## src/rtl/addsub_pkg.sv

```systemverilog
// Shared types for the add/sub operand feeder: operand command and tagged result.
package addsub_pkg;
  localparam int ADDSUB_W = 8;

  typedef struct packed {
    logic [ADDSUB_W-1:0] dataa;
    logic [ADDSUB_W-1:0] datab;
    logic                add_sub;
  } op_t;

  typedef struct packed {
    logic [ADDSUB_W-1:0] result;
    logic                add_sub;
  } res_t;
endpackage

```

## src/rtl/addsub_sync_fifo.sv

```systemverilog
// Synchronous FIFO with registered occupancy count; reset clears storage so the head reads 0.
module addsub_sync_fifo #(
  parameter int WIDTH = 8,
  parameter int DEPTH = 4
) (
  input  logic                     clk,
  input  logic                     rst,
  input  logic                     push,
  input  logic [WIDTH-1:0]         wdata,
  input  logic                     pop,
  output logic [WIDTH-1:0]         rdata,
  output logic                     full,
  output logic                     empty,
  output logic [$clog2(DEPTH):0]   count
);
  localparam int AW = $clog2(DEPTH);

  logic [WIDTH-1:0] mem [DEPTH];
  logic [AW-1:0]    wptr, rptr;
  logic             do_push, do_pop;

  assign full    = (count == (AW+1)'(DEPTH));
  assign empty   = (count == '0);
  assign do_pop  = pop && !empty;
  // a full FIFO may still take a write when the head leaves in the same cycle
  assign do_push = push && (!full || do_pop);
  assign rdata   = mem[rptr];

  always_ff @(posedge clk) begin
    if (rst) begin
      wptr  <= '0;
      rptr  <= '0;
      count <= '0;
      for (int i = 0; i < DEPTH; i++) mem[i] <= '0;
    end else begin
      if (do_push) begin
        mem[wptr] <= wdata;
        wptr      <= wptr + 1'b1;
      end
      if (do_pop) rptr <= rptr + 1'b1;
      case ({do_push, do_pop})
        2'b10:   count <= count + 1'b1;
        2'b01:   count <= count - 1'b1;
        default: ;
      endcase
    end
  end

  a_no_overflow: assert property (@(posedge clk) disable iff (rst) push && !pop |-> !full);
endmodule

```

## src/rtl/addsub_feeder.sv

```systemverilog
// Feeds a 1-cycle add/sub stage from a command FIFO and collects its results in order,
// reserving response-FIFO space for every op before it is issued.
module addsub_feeder
  import addsub_pkg::*;
#(
  parameter int CMD_DEPTH = 4,
  parameter int RSP_DEPTH = 4,
  parameter int W         = ADDSUB_W  // must equal ADDSUB_W (struct field width)
) (
  input  logic         clk,
  input  logic         rst,
  input  logic         cmd_valid,
  output logic         cmd_ready,
  input  logic [W-1:0] cmd_dataa,
  input  logic [W-1:0] cmd_datab,
  input  logic         cmd_add_sub,
  output logic [W-1:0] op_dataa,
  output logic [W-1:0] op_datab,
  output logic         op_add_sub,
  output logic         op_fire,
  input  logic [W-1:0] res_in,
  output logic         rsp_valid,
  input  logic         rsp_ready,
  output logic [W-1:0] rsp_result,
  output logic         rsp_add_sub,
  output logic [1:0]   inflight
);
  localparam int CAW = $clog2(CMD_DEPTH);
  localparam int RAW = $clog2(RSP_DEPTH);

  op_t            cmd_in, cmd_head;
  res_t           rsp_in, rsp_head;
  logic           cmd_full, cmd_empty, rsp_full, rsp_empty;
  logic [CAW:0]   cmd_count;
  logic [RAW:0]   rsp_count;
  logic           s2_vld, s2_add_sub, issue;
  logic [RAW+1:0] credit_used;

  assign cmd_ready = !rst && !cmd_full;
  assign cmd_in    = {cmd_dataa, cmd_datab, cmd_add_sub};

  addsub_sync_fifo #(.WIDTH($bits(op_t)), .DEPTH(CMD_DEPTH)) u_cmd_fifo (
    .clk(clk), .rst(rst), .push(cmd_valid && cmd_ready), .wdata(cmd_in),
    .pop(issue), .rdata(cmd_head), .full(cmd_full), .empty(cmd_empty), .count(cmd_count)
  );

  // Ops already in the stage hold a slot in the response FIFO; the registered count
  // is used so a same-cycle pop never grants extra credit.
  assign inflight    = {1'b0, op_fire} + {1'b0, s2_vld};
  assign credit_used = (RAW+2)'(rsp_count) + (RAW+2)'(inflight);
  assign issue       = !cmd_empty && (credit_used < (RAW+2)'(RSP_DEPTH));

  always_ff @(posedge clk) begin
    if (rst) begin
      op_dataa   <= '0;
      op_datab   <= '0;
      op_add_sub <= 1'b0;
      op_fire    <= 1'b0;
      s2_vld     <= 1'b0;
      s2_add_sub <= 1'b0;
    end else begin
      op_fire <= issue;
      if (issue) begin
        op_dataa   <= cmd_head.dataa;
        op_datab   <= cmd_head.datab;
        op_add_sub <= cmd_head.add_sub;
      end
      s2_vld     <= op_fire;
      s2_add_sub <= op_add_sub;
    end
  end

  // s2_vld marks the cycle res_in carries the stage's answer for the tagged op
  assign rsp_in = {res_in, s2_add_sub};

  addsub_sync_fifo #(.WIDTH($bits(res_t)), .DEPTH(RSP_DEPTH)) u_rsp_fifo (
    .clk(clk), .rst(rst), .push(s2_vld), .wdata(rsp_in),
    .pop(rsp_valid && rsp_ready), .rdata(rsp_head), .full(rsp_full), .empty(rsp_empty),
    .count(rsp_count)
  );

  assign rsp_valid   = !rsp_empty;
  assign rsp_result  = rsp_head.result;
  assign rsp_add_sub = rsp_head.add_sub;

  logic [W-1:0] sum, diff;
  assign sum  = op_dataa + op_datab;
  assign diff = op_dataa - op_datab;

  a_add_result: assert property (@(posedge clk) disable iff (rst)
    op_fire && op_add_sub |=> s2_vld && res_in == $past(sum));
  a_sub_result: assert property (@(posedge clk) disable iff (rst)
    op_fire && !op_add_sub |=> s2_vld && res_in == $past(diff));
  a_rsp_no_ovf: assert property (@(posedge clk) disable iff (rst)
    s2_vld |-> !rsp_full || (rsp_valid && rsp_ready));
  a_inflight:   assert property (@(posedge clk) disable iff (rst) inflight <= 2'd2);
  a_cmd_count:  assert property (@(posedge clk) disable iff (rst) cmd_count <= (CAW+1)'(CMD_DEPTH));
  a_rsp_stable: assert property (@(posedge clk) disable iff (rst)
    rsp_valid && !rsp_ready |=> rsp_valid && $stable(rsp_result) && $stable(rsp_add_sub));
endmodule

```

## config.mk

```make
export PLATFORM = asap7
export DESIGN_NAME = addsub_feeder
export DESIGN_NICKNAME = d
export VERILOG_FILES = /design/src/rtl/addsub_pkg.sv /design/src/rtl/addsub_sync_fifo.sv /design/src/rtl/addsub_feeder.sv
export SDC_FILE = /design/constraint.sdc
export NUM_CORES = 1
export LEC_CHECK = 0
export ABC_AREA = 1
export BUFFER_PORTS_ARGS = -buffer_cell BUFx4_ASAP7_75t_R
export CAP_MARGIN = 40
export CORE_MARGIN = 1.2
export CORE_UTILIZATION = 50
export CORNER = BC
export CTS_CLUSTER_SIZE = 12
export DETAILED_ROUTE_END_ITERATION = 8
export PLACE_DENSITY_LB_ADDON = 0.08
export SYNTH_ARGS = -nofsm -noshare
export SYNTH_HDL_FRONTEND = slang
export SYNTH_HIERARCHICAL = 1
export SYNTH_MINIMUM_KEEP_SIZE = 0
export SYNTH_SLANG_ARGS = --single-unit
```

## constraint.sdc

```tcl
# times in ps, capacitances in fF
create_clock -name clk -period 640 [get_ports clk]
set_clock_uncertainty 5 [all_clocks]
set_input_delay 64 -clock clk [delete_from_list [all_inputs] [get_ports clk]]
set_output_delay 64 -clock clk [all_outputs]
set_load 1 [all_outputs]
```

==> impl_metrics.csv, run 1 <==
group,metric,value,unit
synth,syn_area,102,µm²
layout,postLayoutCoreUtil,0.572,
die,dieWidth,16.7,µm
job,drv_cap,0,
placed_design,dpl.hpwl,1370,µm
route,drt-total-wl,1940,µm
timing,hold_violations,0,
global_routing,grt_pass1_vias,6375,
placed_design,globalplace.congestion,0.543,
global_routing,grt_max_degree,26,
setup_path,rr_startpoint,"u_cmd_fifo/count[0]",
layout,diodes,0,
timing,rsz0062_at_grt,"no",
setup_path,worst-path-max-fanout,19,
route,wl_m2,785,µm
route,drt-wirelength-per-cell,1.88,µm
die,ioPinCount,60,
route,drt_first_pass_iters,4,
placed_design,dp_cells,999,
setup_path,worstPathRequired,571,ps
route,vias,6564,
route,wl_m3,1010,µm
route,antenna_left,0,
route,initialDrtViolationCount,115,
global_routing,track_usage,0.0869,
timing,setup_slack,278,ps
route,drc_errors,0,
timing,timing.fmax,2.76,GHz
setup_path,endpoint_kind,"output port",
layout,area_growth,12.2,%
timing,setup_violations,0,
timing,worst_pin_slew,150,ps
clock_network,ctsResizeCount,0,
route,vias_per_cell,6.38,
clock_network,cts.sinks,142,
synth,synth_nets,890,
power,ir_drop,3.20,mV
layout,drive_gt1_frac,0.198,
clock_network,postCtsSetupBuffers,0,
clock_network,clock_path_buffers,2,
layout,layout.cells.non_filler,1029,
status,outcome,"finished, final reports clean",
placed_design,port_buffers,59,
clock_network,root_buffer,"BUFx4",
power,p_leak,71.8,nW
timing,relSlewSlack,0.531,
clock_network,cts_tree,"done",
clock_network,cts_max_level,4,
global_routing,grt_overflow,0,
clock_network,holdBufCountCts,0,
global_routing,grt_pass1_wl,3130,µm
die,die_h,16.7,µm
power,power,1.16,mW
layout,layout.nets,943,
synth,avgSynthCellArea,0.118,µm²
setup_path,start_kind,"flip-flop",
clock_network,clk_latency,62,ps
timing,layout_min_cycle_time,362,ps
power,pwr_density_cell,10200,nW/µm²
die,dieArea,278,µm²
synth,synthCells,861,
timing,tns,0,ps
timing,fin_crit_sh,0.566,
setup_path,worstPathArrival,293,ps
hold_path,hold_class,"in -> reg",
die,core_area,199,µm²
die,start_util,0.510,
timing,maxSlewViolCount,0,
synth,ys_warn_count,34,
route,wl_m4,102,µm
clock_network,path_clk_slew,12,ps
die,rows,52,
hold_path,worst_hold_startpoint,"res_in[7]",
clock_network,cts_buffers,17,
setup_path,critPathKind,"reg -> out",
placed_design,place_ws,320,ps
==> area by class of cell <==
| cell class | instances | area (µm²) |
|---|---|---|
| Clock inverter | 7 | 0.598 |
| Fill cell | 1054 | 85.2 |
| Sequential cell | 142 | 41.4 |
| Timing Repair Buffer | 69 | 7.83 |
| Clock buffer | 23 | 4.58 |
| Multi-Input combinational cell | 502 | 48.6 |
| Inverter | 182 | 8.09 |
| Tap cell | 104 | 3.03 |
==> flip-flops by register name, indices dropped and copies added (netlist names), named ones only <==
register          flops
u_cmd_fifo/mem       68
u_rsp_fifo/mem       36
op_dataa              8
op_datab              8
u_cmd_fifo/count      3
u_rsp_fifo/count      3
u_cmd_fifo/rptr       2
u_cmd_fifo/wptr       2
u_rsp_fifo/rptr       2
u_rsp_fifo/wptr       2
op_add_sub            1
op_fire               1
s2_add_sub            1
s2_vld                1
==> path summary, 6_finish.rpt <==
check,to,slack (ps),cells after the start
worst max-delay path,rsp_add_sub,278,5
worst min-delay path,u_rsp_fifo/mem[3][8],19,3
worst max register to register,u_cmd_fifo/mem[3][16],316,10
worst min register to register,s2_add_sub,39,1
==> where the power goes <==
group	leakage (nW)	switching [mW]	total, mW	internal [mW]
registers	23.3	0.0261	0.416	0.390
clock network	4.78	0.138	0.343	0.205
logic	43.7	0.224	0.404	0.180
==> routing by layer <==
metal | GRT usage | vias to the layer above | part of all wire
M1 | - | 2754 | -
M2 | 0.189 | 3503 | 0.41
M3 | 0.188 | 254 | 0.52
M4 | 0.0223 | 53 | 0.053
M5 | 0.0193 | 0 | 0.021
M6 | 0 | 0 | 0
M7 | 0 | - | 0
==> cells in the final DEF, fill, tap and decap left out, types with 3 or more instances in the layout <==
cell / instances
BUFx6f: 7
AND2x2: 9
AO21x1: 156
INVx1: 177
AO21x2: 29
INVx2: 3
BUFx10: 16
OA21x2: 7
NOR2x2: 20
NAND2x2: 7
XOR2x2: 5
BUFx12f: 3
OAI21x1: 53
OR4x1: 3
NAND2x1: 68
INVx5: 4
INVx3: 5
BUFx4: 60
DFFHQNx1: 142
AOI21x1: 17
NOR2x1: 122
==> worst max-delay path, cell delays in order, from the launching register on <==
cell and delay [ps]:
DFFHQNx1 80, INVx1 67, AO21x1 31, AO21x1 17, NAND2x1 9, BUFx4 19
==> stage by stage <==
stage               instance area, µm²  hold slack, ps
global route                       114            14.8
CTS                                114            17.5
floorplan                          102            33.3
detailed placement                 109            40.0
global placement                   107            39.9
finish                             114            18.8
Power figures use the tool's default switching activity.
==> inputs of run 2 (changes only) <==
==> constraint.sdc (replaced) <==
# times in ps, capacitances in fF
create_clock -name clk -period 290 [get_ports clk]
set_clock_uncertainty 5 [all_clocks]
set_input_delay 29 -clock clk [delete_from_list [all_inputs] [get_ports clk]]
set_output_delay 29 -clock clk [all_outputs]
set_load 1 [all_outputs]
==> run 2 against run 1 <==
Cell count up 6.2%; clock power is 120% higher; sequential share of layout area is 1.4 points lower; sequential power up 120%; via count increased by 3.5%; sequential cell count is the same; non-clock buffer count grew 64; count of clock-buffer cells in the layout is 4 higher; hold slack got worse by 16 ps; worst setup slack worse by 250 ps; critical endpoint is now u_rsp_fifo/mem[1][4]; largest cell class unchanged; largest power group unchanged.
==> impl_metrics.csv, run 2 (synthesized netlist as in run 1, its figures left out) <==
group,metric,value,unit
setup_path,worst-path-max-fanout,12,
timing,tns,0,ps
layout,area_growth,16.6,%
setup_path,start_kind,"flip-flop",
layout,diodes,0,
global_routing,grt_pass1_wl,3110,µm
route,vias,6791,
timing,timing.fmax,3.79,GHz
timing,worst_pin_slew,99.9,ps
setup_path,critPathKind,"reg -> reg",
timing,layout_min_cycle_time,264,ps
power,pwr_density_cell,21400,nW/µm²
route,drc_errors,0,
layout,layout.nets,1007,
power,ir_drop,8.46,mV
clock_network,cts_tree,"done",
layout,layout_common_cells,"INVx1, AO21x1, DFFHQNx1, NOR2x1, NAND2x1",
setup_path,max_stage_delay,54,ps
clock_network,root_buffer,"BUFx4",
setup_path,endpoint_kind,"flip-flop",
timing,maxSlewViolCount,0,
power,p_leak,75.7,nW
hold_path,hold_class,"in -> reg",
die,start_util,0.510,
die,dieWidth,16.7,µm
global_routing,track_usage,0.0856,
timing,relSlewSlack,0.688,
timing,whs,2.58,ps
layout,drive_gt1_frac,0.250,
timing,rsz0062_at_grt,"no",
die,dieArea,278,µm²
clock_network,cts_buffers,17,
die,die_h,16.7,µm
die,ioPinCount,60,
route,vias_per_cell,6.21,
job,drv_cap,0,
timing,setup_violations,0,
setup_path,critPathSlowestCell,"DFFHQNx1",
timing,fin_crit_sh,0.910,
setup_path,crit_family,"simple AND/OR/NAND/NOR gates",
layout,largest_register_ffs,68,
clock_network,postCtsSetupBuffers,0,
route,drt_first_pass_iters,4,
clock_network,clock_path_buffers,2,
layout,top_register,"u_cmd_fifo/mem",
placed_design,globalplace.congestion,0.553,
global_routing,grt_pass1_vias,6706,
die,core_area,199,µm²
setup_path,crit_path_cell_trace,"NAND2x2, NOR2x1, INVx1, AND2x2, INVx1, AOI21x1, AND2x4, NAND2x2, NOR2x1, AO21x1",
status,outcome,"finished, final reports clean",
route,antenna_left,0,
placed_design,placed_cell_area,110,µm²
die,rows,52,
setup_path,worstPathArrival,311,ps
timing,hold_violations,0,
route,initialDrtViolationCount,99,
route,drt-total-wl,1890,µm
setup_path,critPathBufInv,2,
layout,reg_top3,"u_cmd_fifo/mem: 68 flops, u_rsp_fifo/mem: 36 flops",
clock_network,path_clk_slew,11,ps
route,drt-wirelength-per-cell,1.73,µm
clock_network,ctsResizeCount,0,
timing,setup_slack,26.1,ps
placed_design,port_buffers,59,
global_routing,grt_overflow,0,
placed_design,place_ws,27.6,ps
layout,stdcell_area,119,µm²
placed_design,dpl.hpwl,1390,µm
clock_network,cts_max_level,4,
layout,final_common_cell,"INVx1",
clock_network,clk_latency,62,ps
setup_path,worstPathRequired,337,ps
clock_network,cts.sinks,142,
global_routing,grt_max_degree,35,
## run 2: cell types whose count changed in the layout (fill, tap and decap cells not counted), sizes merged
cell and change:
INV -4, BUF +68
## run 2: worst reg2reg max path: stages, from the launching register on
cell	delay [ps]
DFFHQNx1	54
NAND2x2	26
NOR2x1	13
INVx1	10
AND2x2	18
INVx1	11
AOI21x1	30
AND2x4	32
NAND2x2	27
NOR2x1	16
AO21x1	13
## run 2: final timing paths
| check | from | depth (start not counted) | slack (ps) | to |
|---|---|---|---|---|
| setup / recovery | u_rsp_fifo/count[0] | 10 | 26 | u_rsp_fifo/mem[1][4] |
| hold / removal | rst | 3 | 3 | op_fire |
| setup reg to reg | u_rsp_fifo/count[0] | 10 | 26 | u_rsp_fifo/mem[1][4] |
| hold reg to reg | op_add_sub | 1 | 36 | s2_add_sub |
## run 2: layer usage
metal,vias up,global-route usage,wire (µm)
M2,3613,0.181,758
M5,0,0.0287,53
M1,2882,-,-
M7,-,0,0
M6,0,0,0
M4,58,0.0175,96
M3,238,0.186,986
## run 2: final cells by class
cell class              instances  area, µm²
flip-flops and latches        142       41.4
inverters                     182       8.09
clock buffers                  27       4.96
repair buffers                133       12.3
multi-input cells             502       48.6
clock inverters                 3      0.219
well taps                     104       3.03
fillers                      1067       80.7
## run 2: what timing repair did
item / CTS / global route
endpoints found under the setup margin: 0 / 0
endpoints found under the hold margin: 29 / 2
hold buffers: 49 / 2
## run 2: through the flow
step           std cells  total power [mW]   util
6_report            1093              2.54  0.595
5_1_grt             1093              2.62  0.595
4_1_cts             1091              2.55  0.594
3_5_place_dp        1012              1.79  0.550
3_3_place_gp        1009              1.78  0.548
2_1_floorplan        861              1.66      -
## run 2: report_power, final
group	internal (mW)	switching [mW]
clock	0.468	0.287
combinational	0.374	0.503
sequential	0.860	0.0440
total	1.70	0.835
